**config.mk**
```make
export PLATFORM = ihp-sg13g2
export DESIGN_NAME = ps2_host_tx
export DESIGN_NICKNAME = d
export VERILOG_FILES = /design/src/rtl/ps2_host_tx.sv
export SDC_FILE = /design/constraint.sdc
export NUM_CORES = 1
export LEC_CHECK = 0
export ABC_AREA = 1
export BUFFER_PORTS_ARGS = -buffer_cell sg13g2_buf_2
export CAP_MARGIN = 20
export CORE_UTILIZATION = 51
export CTS_BUF_LIST = sg13g2_buf_8
export DETAILED_ROUTE_END_ITERATION = 6
export PLACE_DENSITY_LB_ADDON = 0.25
export SLEW_MARGIN = 20
export SYNTH_ARGS = -nofsm -noshare
export SYNTH_HDL_FRONTEND = slang
export SYNTH_SLANG_ARGS = --single-unit
```
**constraint.sdc**
```tcl
create_clock -name ck -period 1.3 [get_ports ck]
set_input_delay 0.13 -clock ck [delete_from_list [all_inputs] [get_ports ck]]
set_output_delay 0.13 -clock ck [all_outputs]
set_load 0.01 [all_outputs]
```
**src/rtl/ps2_host_tx.sv**
```systemverilog
`default_nettype none
// ============================================================================
//  Module      : ps2_host_tx
//  Description : PS/2 host-to-device transmitter. Inhibits the bus, issues
//                request-to-send, shifts a command byte out on device clocks
//                and samples the device acknowledge bit.
//  Revision    : 1.0  initial release
// ============================================================================
module ps2_host_tx #(
    parameter int INHIBIT_CYCLES = 5000,
    parameter int TIMEOUT_CYCLES = 1000000
) (
    input  logic       ck,
    input  logic       rst,
    input  logic       start,
    input  logic [7:0] din,
    input  logic       ps2c_in,
    input  logic       ps2d_in,
    output logic       ps2c_oe,
    output logic       ps2d_oe,
    output logic       busy,
    output logic       done,
    output logic       ack_err,
    output logic       timeout
);

    localparam int INH_W = (INHIBIT_CYCLES > 1) ? $clog2(INHIBIT_CYCLES) : 1;
    localparam int TO_W  = (TIMEOUT_CYCLES > 1) ? $clog2(TIMEOUT_CYCLES) : 1;
    localparam logic [INH_W-1:0] INH_LAST = INH_W'(INHIBIT_CYCLES - 1);
    localparam logic [TO_W-1:0]  TO_LAST  = TO_W'(TIMEOUT_CYCLES - 1);

    typedef enum logic [2:0] {
        S_IDLE     = 3'd0,
        S_INHIBIT  = 3'd1,
        S_RQST     = 3'd2,
        S_SEND     = 3'd3,
        S_ACK      = 3'd4,
        S_WAITIDLE = 3'd5
    } state_t;

    // Pad synchronizers; c_prev_q holds the previous synchronized clock.
    logic c_meta_q, c_sync_q, c_prev_q;
    logic d_meta_q, d_sync_q;
    logic fe;

    always_ff @(posedge ck) begin
        if (rst) begin
            c_meta_q <= 1'b1;
            c_sync_q <= 1'b1;
            c_prev_q <= 1'b1;
            d_meta_q <= 1'b1;
            d_sync_q <= 1'b1;
        end else begin
            c_meta_q <= ps2c_in;
            c_sync_q <= c_meta_q;
            c_prev_q <= c_sync_q;
            d_meta_q <= ps2d_in;
            d_sync_q <= d_meta_q;
        end
    end

    assign fe = c_prev_q & ~c_sync_q;

    state_t           state_q,   state_d;
    logic [7:0]       din_q,     din_d;
    logic             par_q,     par_d;
    logic [3:0]       bit_cnt_q, bit_cnt_d;
    logic [INH_W-1:0] inh_cnt_q, inh_cnt_d;
    logic [TO_W-1:0]  to_cnt_q,  to_cnt_d;
    logic             ps2c_oe_q, ps2c_oe_d;
    logic             ps2d_oe_q, ps2d_oe_d;
    logic             busy_q,    busy_d;
    logic             done_q,    done_d;
    logic             ack_err_q, ack_err_d;
    logic             timeout_q, timeout_d;
    logic             to_expired;

    assign to_expired = (to_cnt_q == TO_LAST);

    always_comb begin
        state_d   = state_q;
        din_d     = din_q;
        par_d     = par_q;
        bit_cnt_d = bit_cnt_q;
        inh_cnt_d = inh_cnt_q;
        to_cnt_d  = to_cnt_q;
        ps2c_oe_d = ps2c_oe_q;
        ps2d_oe_d = ps2d_oe_q;
        busy_d    = busy_q;
        done_d    = 1'b0;
        ack_err_d = ack_err_q;
        timeout_d = 1'b0;

        case (state_q)
            S_IDLE: begin
                // busy_q may still be high for the done/timeout cycle.
                ps2c_oe_d = 1'b0;
                ps2d_oe_d = 1'b0;
                busy_d    = 1'b0;
                ack_err_d = 1'b0;
                bit_cnt_d = '0;
                inh_cnt_d = '0;
                to_cnt_d  = '0;
                if (start && !busy_q) begin
                    din_d     = din;
                    par_d     = ~^din;
                    ps2c_oe_d = 1'b1;
                    busy_d    = 1'b1;
                    state_d   = S_INHIBIT;
                end
            end

            S_INHIBIT: begin
                inh_cnt_d = inh_cnt_q + 1'b1;
                if (inh_cnt_q == INH_LAST) begin
                    inh_cnt_d = '0;
                    to_cnt_d  = '0;
                    ps2c_oe_d = 1'b0;
                    ps2d_oe_d = 1'b1;
                    state_d   = S_RQST;
                end
            end

            S_RQST, S_SEND, S_ACK, S_WAITIDLE: begin
                to_cnt_d = to_cnt_q + 1'b1;
                if (to_expired) begin
                    to_cnt_d  = '0;
                    ps2c_oe_d = 1'b0;
                    ps2d_oe_d = 1'b0;
                    timeout_d = 1'b1;
                    state_d   = S_IDLE;
                end else begin
                    case (state_q)
                        S_RQST: begin
                            if (fe) begin
                                bit_cnt_d = 4'd1;
                                ps2d_oe_d = ~din_q[0];
                                state_d   = S_SEND;
                            end
                        end
                        S_SEND: begin
                            // bit_cnt_q counts edges already seen, so it indexes the next bit.
                            if (fe) begin
                                bit_cnt_d = bit_cnt_q + 1'b1;
                                if (bit_cnt_q < 4'd8) begin
                                    ps2d_oe_d = ~din_q[bit_cnt_q[2:0]];
                                end else if (bit_cnt_q == 4'd8) begin
                                    ps2d_oe_d = ~par_q;
                                end else begin
                                    ps2d_oe_d = 1'b0;
                                    state_d   = S_ACK;
                                end
                            end
                        end
                        S_ACK: begin
                            if (fe) begin
                                ack_err_d = d_sync_q;
                                state_d   = S_WAITIDLE;
                            end
                        end
                        default: begin
                            if (c_sync_q && d_sync_q) begin
                                done_d  = 1'b1;
                                state_d = S_IDLE;
                            end
                        end
                    endcase
                end
            end

            default: begin
                ps2c_oe_d = 1'b0;
                ps2d_oe_d = 1'b0;
                state_d   = S_IDLE;
            end
        endcase
    end

    always_ff @(posedge ck) begin
        if (rst) begin
            state_q   <= S_IDLE;
            din_q     <= '0;
            par_q     <= 1'b0;
            bit_cnt_q <= '0;
            inh_cnt_q <= '0;
            to_cnt_q  <= '0;
            ps2c_oe_q <= 1'b0;
            ps2d_oe_q <= 1'b0;
            busy_q    <= 1'b0;
            done_q    <= 1'b0;
            ack_err_q <= 1'b0;
            timeout_q <= 1'b0;
        end else begin
            state_q   <= state_d;
            din_q     <= din_d;
            par_q     <= par_d;
            bit_cnt_q <= bit_cnt_d;
            inh_cnt_q <= inh_cnt_d;
            to_cnt_q  <= to_cnt_d;
            ps2c_oe_q <= ps2c_oe_d;
            ps2d_oe_q <= ps2d_oe_d;
            busy_q    <= busy_d;
            done_q    <= done_d;
            ack_err_q <= ack_err_d;
            timeout_q <= timeout_d;
        end
    end

    assign ps2c_oe = ps2c_oe_q;
    assign ps2d_oe = ps2d_oe_q;
    assign busy    = busy_q;
    assign done    = done_q;
    assign ack_err = ack_err_q;
    assign timeout = timeout_q;

endmodule
`default_nettype wire

```
==> parameters.txt, run 1 <==
Parameter                              Value

Outcome
  Run status    complete, but fails checks
  Violated checks    fanout limit, setup timing

Final layout
  Most used cells in the layout excluding fill and tap cells    88 x sg13g2_buf_1, 60 x sg13g2_tiehi, 54 x sg13g2_dfrbpq_1
  Layout-stage area growth over the synthesis result    37.03%
  Ratio of cells with drive above 1 in the final layout    22.18%
  Cell Count, Final, Fillers Out    586
  Ant diodes    0
  Final design instance area without fill    7735 um^2
  Most common library cell in the layout ignoring fill and taps    sg13g2_buf_1
  Number of nets at the end of the flow    597

Clock tree
  Buffer type at the clock tree root    sg13g2_buf_8
  H-tree lvl count    4
  Sink count of the clock tree    60
  CTS Hold Bufs    0
  Clock latency at the later pin of the worst-skew pair    220 ps
  Post-CTS clock slew at the launch and capture registers of the worst setup and hold paths    30 ps
  CTS tree    built
  Buffer levels on the longest clock path    2
  Number of clock buffers inserted by TritonCTS    17

Die
  Number of top-level design ports    19
  Overall die area    19660 um^2
  Core Area    10680 um^2
  Chip Height    140.2 um
  Number of cell rows    27
  Initial core utilization    52.85%
  Die width    140.2 um
  Tap cells    0

STA
  Worst-case setup margin in the final layout    -41.21 ps
  Part of the cycle the worst path needs    103.2%
  Final Hold Vio Count    0
  Number of max-fanout violations in the final report    1
  Worst setup skew after layout    3.027 ps
  Final count of negative-setup-slack endpoints    17
  Slew Limit Fails    0
  Max Clock Freq    745.6 MHz
  Min cycle time layout    1341 ps
  Worst-margin pin slew    200.4 ps
  Headroom to the max-slew limit    92.01%
  RSZ-0062 raised after global routing    true

Global route
  Maximum number of pins on one net before global-route repair    17
  Number of antenna violations at the first check in global routing    0
  Via count of the first global-routing pass    2906
  Global-route wire length before repair    16280 um
  Total congestion overflow    0
  Total global-route track usage    7.361%

Placed design
  Post-detail-place hpwl    7319 um
  Placed instance area    6624 um^2
  Post-Place Setup Slack    -94.99 ps
  Number of instances in the placed design    517
  Number of input and output port buffers inserted    18
  GP Congestion    0.4457

Power
  Cell leakage power    0.2319 uW
  Total power    6161 uW
  Pwr Density    796.6 nW/um^2
  VDD IR max    12.60 mV

Critical path
  Critical path launch point type    flip-flop
  Launch instance of the worst register-to-register path    to_cnt_q[0]
  Category of the worst setup path capture point    flip-flop
  WP data required    1410 ps
  Endpoint arrival time on the critical path    1450 ps
  Largest fanout of any net on the critical path    4
  Type of the worst setup path    flip-flop to flip-flop
  Critical Path Source    to_cnt_q[0]

Yosys
  Number of distinct library cells after synthesis    26
  Sequential fraction of the synthesis area    52.07%
  Gate count after technology mapping    389
  Number of warnings reported in the yosys synthesis log    1
  Number of register bits inferred by synthesis    60
  Post-synthesis average cell area    14.51 um^2
  Cell area after technology mapping    5645 um^2

Routing
  DRC    0
  Total wire length after detailed routing    11110 um
  Antenna Nets Post-Route    0
  Routed vias    3117
  Starting DRT DRC Count    288
  Initial DRT Pass Iterations    4
  Via density    5.319
  Routed length per instance    18.95 um

Hold path
  Hold Path Class    primary input to flip-flop
  Startpoint of the lowest-slack hold path    ps2d_in

Flow run
  Number of max-cap violations    0
metrics by stage:
stage	utilization, %	hold WS, ps	TNS [ps]
after floorplan	-	226.8	0
after global placement	62.03	258.5	-46.65
after detailed placement	62.03	264.5	-412.1
after CTS	67.19	55.43	-36.39
after global routing	72.43	46.33	-3197
final	72.43	68.08	-389.3
cell type report:
cell class	instances	area, um^2
clock buffer	17	401.0
clock inverter	4	21.77
fill	487	2945
inverter	58	348.4
multi-input combinational	265	2576
sequential	60	2950
tie	60	435.5
timing repair buffer	122	1002
sequential cells by signal (all words and copies together) (netlist names), 3 cells and up:
name,flops
bit_cnt_q,4
din_q,8
inh_cnt_q,13
state_q,3
to_cnt_q,20
where the power goes:
| group | switching [uW] | total (uW) | internal (uW) |
|---|---|---|---|
| registers | 88.3 | 2890 | 2800 |
| logic | 1090 | 1790 | 701 |
| clock network | 529 | 1490 | 957 |
| total | 1700 | 6160 | 4460 |
worst paths after layout:
kind,endpoint,slack (ps),cells past startpoint
hold / removal,d_meta_q,70,2
setup reg to reg,to_cnt_q[18],-40,10
setup / recovery,to_cnt_q[18],-40,10
hold reg to reg,c_sync_q,270,1
cells by family (layout without fill, tap and decap cells):
logic type / Yosys count / in the layout / synth area share [%]
AND/OR/NAND/NOR: 178 / 178 / 26.00
AO/OA/AOI/OAI: 79 / 79 / 13.37
buffers and inverters: 63 / 201 / 6.365
flip-flops: 60 / 60 / 52.07
XOR/XNOR: 8 / 8 / 2.057
other: 1 / 60 / 0.1286
layer usage:
| layer | routed length (um) | GRT usage [%] | up-vias |
|---|---|---|---|
| Metal1 | - | - | 1657 |
| Metal4 | 573 | 0 | 0 |
| Metal5 | 0 | 0 | - |
| Metal2 | 6329 | 19.71 | 1346 |
| Metal3 | 4201 | 10.83 | 114 |
worst max-delay path, stage by stage, from the launching register on:
cell             delay [ps]
sg13g2_dfrbpq_1         190
sg13g2_nand3_1          140
sg13g2_nor3_2           130
sg13g2_nand4_1          170
sg13g2_nor3_2           170
sg13g2_nand2_2          110
sg13g2_nor2_2            70
sg13g2_buf_1             90
sg13g2_nand2_2           70
sg13g2_a21oi_2           60
sg13g2_nor2_1            40
timing repair:
item | CTS | global route
setup buffers | 12 | 37
endpoints found under the setup margin | 13 | 44
gates cloned | 0 | 0
pin swaps | 9 | 22
gates resized for setup | 13 | 71
cells in the mapped netlist:
library cell | n | area share [%]
sg13g2_buf_1 | 5 | 0.64
sg13g2_nand3_1 | 13 | 2.1
sg13g2_nand2b_1 | 7 | 1.1
sg13g2_a22oi_1 | 1 | 0.19
sg13g2_nor2b_2 | 1 | 0.23
sg13g2_xnor2_1 | 7 | 1.8
sg13g2_a21oi_1 | 38 | 6.1
sg13g2_inv_2 | 4 | 0.51
sg13g2_tiehi | 1 | 0.13
sg13g2_nand4_1 | 5 | 0.96
sg13g2_o21ai_1 | 33 | 5.3
sg13g2_nor3_1 | 21 | 3.4
sg13g2_and3_1 | 1 | 0.23
sg13g2_a21o_1 | 1 | 0.23
sg13g2_xor2_1 | 1 | 0.26
sg13g2_nor2_1 | 45 | 5.8
sg13g2_nor4_1 | 4 | 0.77
sg13g2_inv_1 | 54 | 5.2
sg13g2_nand2_2 | 3 | 0.58
sg13g2_nand2_1 | 61 | 7.8
sg13g2_dfrbpq_1 | 60 | 52
sg13g2_a221oi_1 | 6 | 1.5
sg13g2_and2_1 | 3 | 0.48
sg13g2_nor3_2 | 2 | 0.58
sg13g2_nor2b_1 | 11 | 1.8
sg13g2_nor2_2 | 1 | 0.19
Note: power is estimated with default switching activity, not from simulation.
==> run 2, diff against run 1 <==
- CELL_PAD_IN_SITES_DETAIL_PLACEMENT: default -> 1
- CELL_PAD_IN_SITES_GLOBAL_PLACEMENT: default -> 2
- CORE_MARGIN: default -> 20
- CORE_UTILIZATION: 51 -> 36
- SETUP_SLACK_MARGIN: default -> 0.02
==> parameters.txt, run 2 (same netlist as run 1, synthesis figures left out) <==
Parameter                              Value

STA
  Min cycle time layout    1361 ps (+19.79 ps)
  Worst setup skew after layout    2.955 ps (-0.07224 ps)
  Final count of negative-setup-slack endpoints    6 (-11)
  Part of the cycle the worst path needs    104.7% (+1.5 points)
  WHS    72.59 ps (+4.512 ps)
  Headroom to the max-slew limit    91.32% (-0.69 points)
  Max Clock Freq    734.8 MHz (-1.5%)
  Slew Limit Fails    0 (unchanged)
  Worst-case setup margin in the final layout    -61.00 ps (-19.79 ps)
  Final Hold Vio Count    0 (unchanged)
  Fin Setup TNS    -254.3 ps (+135.1 ps)
  Worst-margin pin slew    217.7 ps (+17.34 ps)
  Number of max-fanout violations in the final report    1 (unchanged)
  RSZ-0062 raised after global routing    true

Final layout
  Number of flip-flops in the largest register    20 (unchanged)
  Most used cells in the layout excluding fill and tap cells    80 x sg13g2_buf_1, 60 x sg13g2_tiehi, 57 x sg13g2_dfrbpq_1
  Sequential cell area in the final layout    2945 um^2 (-0.18%)
  Ant diodes    0 (unchanged)
  Cell Count, Final, Fillers Out    577 (-1.5%)
  Layout-stage area growth over the synthesis result    34.88%
  Most common library cell in the layout ignoring fill and taps    sg13g2_buf_1
  Fill cell instance count of the final layout    1120 (+130%)
  Number of nets at the end of the flow    588 (-1.5%)
  Ratio of cells with drive above 1 in the final layout    20.62% (-1.6 points)
  Most flops, register    to_cnt_q
  Area of combinational cells with multiple inputs    2547 um^2 (-1.1%)
  Registers with the most flip-flops    to_cnt_q (20), inh_cnt_q (13), din_q (8)

Routing
  Routed length per instance    20.52 um (+8.3%)
  Initial DRT Pass Iterations    4 (unchanged)
  Routed vias    2939 (-5.7%)
  DRC    0 (unchanged)
  Routed wl Metal4    136 um (-76%)
  Starting DRT DRC Count    107 (-63%)
  Wire length on Metal3    4932 um (+17%)
  Total wire length after detailed routing    11840 um (+6.6%)
  Wire length on Metal2    6769 um (+7.0%)
  Via density    5.094 (-4.2%)
  Antenna Nets Post-Route    0 (unchanged)

Power
  Cell leakage power    0.4378 uW (+89%)
  VDD IR max    16.89 mV (+34%)
  Pwr Density    790.9 nW/um^2 (-0.71%)

Clock tree
  CTS tree    built
  Buffer type at the clock tree root    sg13g2_buf_8
  Number of clock buffers inserted by TritonCTS    17 (unchanged)
  Buffer levels on the longest clock path    2 (unchanged)
  Clock latency at the later pin of the worst-skew pair    220 ps (about the same)
  Post-CTS clock slew at the launch and capture registers of the worst setup and hold paths    30 ps (about the same)
  Sink count of the clock tree    60 (unchanged)
  CTS Hold Bufs    0 (unchanged)
  H-tree lvl count    4 (unchanged)

Critical path
  Largest fanout of any net on the critical path    3 (-1)
  Type of the worst setup path    flip-flop to flip-flop
  Endpoint arrival time on the critical path    1460 ps (about the same)
  Category of the worst setup path capture point    flip-flop
  WP data required    1400 ps (about the same)
  Critical path launch point type    flip-flop

Die
  Initial core utilization    37.39% (-15 points)
  Die width    165.2 um (+18%)
  Core Area    15100 um^2 (+41%)
  Number of cell rows    32 (+19%)
  Overall die area    27300 um^2 (+39%)
  Tap cells    0 (unchanged)
  Chip Height    165.2 um (+18%)
  Number of top-level design ports    19 (unchanged)

Global route
  Total global-route track usage    6.259% (-1.1 points)
  Via count of the first global-routing pass    3239 (+11%)
  Total congestion overflow    0 (unchanged)
  Maximum number of pins on one net before global-route repair    17 (unchanged)
  Global-route wire length before repair    19170 um (+18%)
  Number of antenna violations at the first check in global routing    0 (unchanged)

Outcome
  Run status    complete, but fails checks
  Violated checks    fanout limit, setup timing

Placed design
  Post-detail-place hpwl    8960 um (+22%)
  GP Congestion    0.4593 (+3.1%)
  Post-Place Setup Slack    -53.18 ps (+41.81 ps)
  Number of instances in the placed design    539 (+4.3%)
  Number of input and output port buffers inserted    18 (unchanged)

Flow run
  Number of max-cap violations    0 (unchanged)

Hold path
  Hold Path Class    primary input to flip-flop
## run 2: changes by cell type in the layout (fill, tap and decap cells not counted), sizes merged
cell	change
buf	-9
## run 2: path summary, 6_finish.rpt
kind / from / end / slack [ps] / depth (start not counted)
setup reg to reg: to_cnt_q[3] / to_cnt_q[17] / -60 / 8
setup / recovery: to_cnt_q[3] / to_cnt_q[17] / -60 / 8
hold reg to reg: d_meta_q / d_sync_q / 280 / 1
hold / removal: ps2c_in / c_meta_q / 70 / 2
## run 2: metal layers
layer   global-route usage [%]  up-vias  share of wire (%)
Metal3                   9.661       14                 42
Metal5                       0        -                  0
Metal4                       0        0                1.1
Metal1                       -     1638                  -
Metal2                   16.11     1287                 57
## run 2: stage by stage
| step | instance area, um^2 | total power (uW) | utilization [%] |
|---|---|---|---|
| floorplan | 6073 | 3740 | - |
| global placement | 6806 | 4366 | 45.08 |
| detailed placement | 6806 | 4388 | 45.08 |
| CTS | 7336 | 5961 | 48.59 |
| global route | 7613 | 6385 | 50.43 |
| finish | 7613 | 6022 | 50.43 |
## run 2: layout make-up
class                      count  share of cell area, %
sequential                    60                  38.68
clock buffer                  17                  5.267
inverter                      58                  4.457
tie                           60                  5.720
clock inverter                 4                 0.2860
multi-input combinational    265                  33.46
timing repair buffer         113                  12.13
## run 2: worst max-delay path, stage by stage, from the launching register on
cell and delay (ps):
sg13g2_dfrbpq_1 190, sg13g2_nand3_1 160, sg13g2_nor3_2 140, sg13g2_nand4_1 180, sg13g2_nor3_2 180, sg13g2_buf_2 120, sg13g2_buf_1 70, sg13g2_nand4_1 120
sg13g2_a21oi_1 90
## run 2: what timing repair did
action                     4_1_cts  5_1_grt
pin swaps                        3       19
setup buffers                    4       14
setup endpoints to repair       24       45
gates resized for setup         22       47
## run 2: report_power, final
| part | internal [uW] | switching (uW) |
|---|---|---|
| registers | 2800 | 87.8 |
| logic | 620 | 1020 |
| clock network | 957 | 538 |
==> run 3, diff against run 2 <==
- ABC_AREA: 1 -> default
- CELL_PAD_IN_SITES_DETAIL_PLACEMENT: 1 -> 0
- CELL_PAD_IN_SITES_GLOBAL_PLACEMENT: 2 -> 1
- CORE_UTILIZATION: 36 -> 45
==> parameters.txt, run 3 <==
Parameter                              Value

Clock tree
  Number of clock buffers inserted by TritonCTS    17 (unchanged)
  Clock latency at the later pin of the worst-skew pair    220 ps (about the same)
  CTS tree    built
  Buffer levels on the longest clock path    2 (unchanged)
  Sink count of the clock tree    60 (unchanged)
  Post-CTS clock slew at the launch and capture registers of the worst setup and hold paths    30 ps (about the same)
  Buffer type at the clock tree root    sg13g2_buf_8
  H-tree lvl count    4 (unchanged)

Yosys
  Main synth FF type    sg13g2_dfrbpq_1
  Share of Yosys cell area claimed by the top area cell type    50.05% (-2.0 points)
  Gate count after technology mapping    364 (-6.4%)
  Post-synthesis cell type with the largest combined area    sg13g2_dfrbpq_1
  Cell area after technology mapping    5873 um^2 (+4.1%)
  Number of register bits inferred by synthesis    60 (unchanged)
  Cell types occupying the most area after synthesis    sg13g2_dfrbpq_1 50%, sg13g2_nor2_1 5.4%, sg13g2_a21oi_1 5.4%
  Post-synthesis average cell area    16.14 um^2 (+11%)
  Number of distinct library cells after synthesis    30 (+15%)
  Number of warnings reported in the yosys synthesis log    1 (unchanged)
  Sequential fraction of the synthesis area    50.05% (-2.0 points)
  Post-synth top cells    60 x sg13g2_dfrbpq_1, 44 x sg13g2_nor2_1, 37 x sg13g2_nand2_1
  Most frequently used cell type in the post-synthesis netlist    sg13g2_dfrbpq_1

Critical path
  Type of the worst setup path    flip-flop to flip-flop
  Setup slack on the worst flop-to-flop path    30 ps (+90 ps)
  WP data required    1400 ps (about the same)
  Largest fanout of any net on the critical path    5 (+2)
  Category of the worst setup path capture point    flip-flop
  Endpoint arrival time on the critical path    1360 ps (-100 ps)
  Critical path launch point type    flip-flop

Die
  Initial core utilization    47.10% (+9.7 points)
  Overall die area    23790 um^2 (-13%)
  Chip Height    154.2 um (-6.6%)
  Die width    154.2 um (-6.6%)
  Core Area    12470 um^2 (-17%)
  Number of cell rows    29 (-9.4%)
  Number of top-level design ports    19 (unchanged)
  Tap cells    0 (unchanged)

Final layout
  Most flops, register    to_cnt_q
  Layout-stage area growth over the synthesis result    27.93%
  Number of flip-flops in the largest register    20 (unchanged)
  Most used cells in the layout excluding fill and tap cells    60 x sg13g2_tiehi, 60 x sg13g2_buf_1, 55 x sg13g2_dfrbpq_1
  Ratio of cells with drive above 1 in the final layout    13.82% (-6.8 points)
  Fill cell instance count of the final layout    692 (-38%)
  Fraction of the core area covered by cells at the end of the flow    60.25% (+9.8 points)
  Final design instance area without fill    7513 um^2 (-1.3%)
  Ant diodes    0 (unchanged)
  Cell Count, Final, Fillers Out    521 (-9.7%)
  Number of nets at the end of the flow    532 (-9.5%)
  Registers with the most flip-flops    to_cnt_q (20), inh_cnt_q (13), din_q (8)

STA
  Number of max-fanout violations in the final report    1 (unchanged)
  WHS    76.68 ps (+4.092 ps)
  Worst-margin pin slew    231.7 ps (+13.95 ps)
  Worst setup skew after layout    4.582 ps (+1.627 ps)
  RSZ-0062 raised after global routing    true
  Part of the cycle the worst path needs    97.44% (-7.3 points)
  Headroom to the max-slew limit    90.76% (-0.56 points)
  Min cycle time layout    1267 ps (-94.27 ps)
  Max Clock Freq    789.4 MHz (+7.4%)
  Slew Limit Fails    0 (unchanged)
  Final Hold Vio Count    0 (unchanged)
  Final count of negative-setup-slack endpoints    0 (-6)

Routing
  Wire length on Metal3    4218 um (-14%)
  Initial DRT Pass Iterations    6 (+2)
  Routed length per instance    19.43 um (-5.3%)
  Starting DRT DRC Count    218 (+100%)
  Routed vias    2827 (-3.8%)
  Uppermost layer routed    Metal4
  Routed wl Metal4    174 um (+28%)
  Wire length on Metal2    5729 um (-15%)
  DRC    0 (unchanged)
  Total wire length after detailed routing    10120 um (-14%)
  Antenna Nets Post-Route    0 (unchanged)
  Via density    5.426 (+6.5%)

Power
  Logic gate share of total power    18.7% (-8.5 points)
  Internal power of the cells    4074 uW (-6.9%)
  Net switching power    1132 uW (-31%)
  VDD IR max    8.360 mV (-50%)
  Total power    5207 uW (-14%)
  Pwr Density    693.0 nW/um^2 (-12%)
  Clock share of power    28.3% (+3.5 points)
  Cell leakage power    0.3401 uW (-22%)
  Proportion of power drawn by flip-flops and latches    53.0% (+5.1 points)
  Sw Share    21.74% (-5.6 points)

Placed design
  Number of input and output port buffers inserted    18 (unchanged)
  Placed instance area    6786 um^2 (-0.29%)
  GP Congestion    0.4610 (+0.37%)
  Number of instances in the placed design    482 (-11%)
  Post-detail-place hpwl    7755 um (-13%)

Outcome
  Run status    complete, but fails checks
  Violated checks    fanout limit

Flow run
  Number of max-cap violations    0 (unchanged)

Hold path
  Hold Path Class    primary input to flip-flop

Global route
  Number of antenna violations at the first check in global routing    0 (unchanged)
  Via count of the first global-routing pass    2963 (-8.5%)
  Total congestion overflow    0 (unchanged)
  Global-route wire length before repair    16950 um (-12%)
  Total global-route track usage    6.105% (-0.15 points)
  Maximum number of pins on one net before global-route repair    17 (unchanged)
==> run 3: cell types whose count changed after synthesis, sizes merged, moves of 6 or more <==
cell / delta
xor2: +12
and2: +9
or2: +7
nor3: -8
xnor2: +7
nand2: -27
nand3b: +7
o21ai: -15
inv: -47
nor2b: -7
buf: +12
nand4: +6
==> run 3: logic make-up after synthesis <==
kind of cell,count (synthesis),share of synthesized area (%)
multiplexers,5,2.224
flip-flops,60,50.05
XOR/XNOR,27,6.673
AND/OR/NAND/NOR,179,27.09
other,1,0.1236
buffers and inverters,28,3.244
AO/OA/AOI/OAI,64,10.59
==> run 3: metrics by stage <==
stage          setup WS, ps  TNS [ps]
6_report              33.27         0
2_1_floorplan         5.215         0
4_1_cts               5.777         0
3_5_place_dp         -75.04    -617.7
3_3_place_gp         -6.762    -9.744
5_1_grt              -45.04    -290.1
==> run 3: cell type report <==
cell class	instances	area, um^2	share of cell area [%]
clock buffer	17	401.0	5.337
clock inverter	4	21.77	0.2898
inverter	11	59.88	0.7969
multi-input combinational	275	2823	37.58
sequential	60	2948	39.24
tie	60	435.5	5.796
timing repair buffer	94	823.7	10.96
==> run 3: path summary, 6_finish.rpt <==
path | from | end | cells after the start
worst min-delay path | ps2d_in | d_meta_q | 2
worst max register to register | to_cnt_q[3] | to_cnt_q[19] | 8
worst max-delay path | to_cnt_q[3] | to_cnt_q[19] | 8
worst min register to register | d_meta_q | d_sync_q | 1
==> run 3: per-layer routing <==
metal	GRT usage [%]	up-vias
Metal1	-	1561
Metal2	15.95	1231
Metal5	0	-
Metal4	0	0
Metal3	9.280	35
==> run 3: power groups by stage <==
stage / logic, uW / clock network, uW / registers [uW]
2_1_floorplan: 625 / 0 / 2750
3_3_place_gp: 890 / 0 / 2780
3_5_place_dp: 900 / 0 / 2780
4_1_cts: 905 / 1510 / 2760
5_1_grt: 1090 / 1570 / 2770
6_report: 972 / 1480 / 2760
==> run 3: critical path, cell delays in order, from the launching register on <==
cell and delay, ps:
sg13g2_dfrbpq_1 180, sg13g2_nand3_1 150, sg13g2_buf_1 120, sg13g2_nor4_1 170, sg13g2_buf_2 140, sg13g2_nand4_1 120, sg13g2_nor4_1 140, sg13g2_a221oi_1 70
sg13g2_nor2_1 60
==> run 3: what timing repair did <==
item                       4_1_cts  5_1_grt
pin swaps                        4       18
setup endpoints to repair       25       30
setup buffers                    3       15
hold buffers                     0        0
resized for setup                4       24
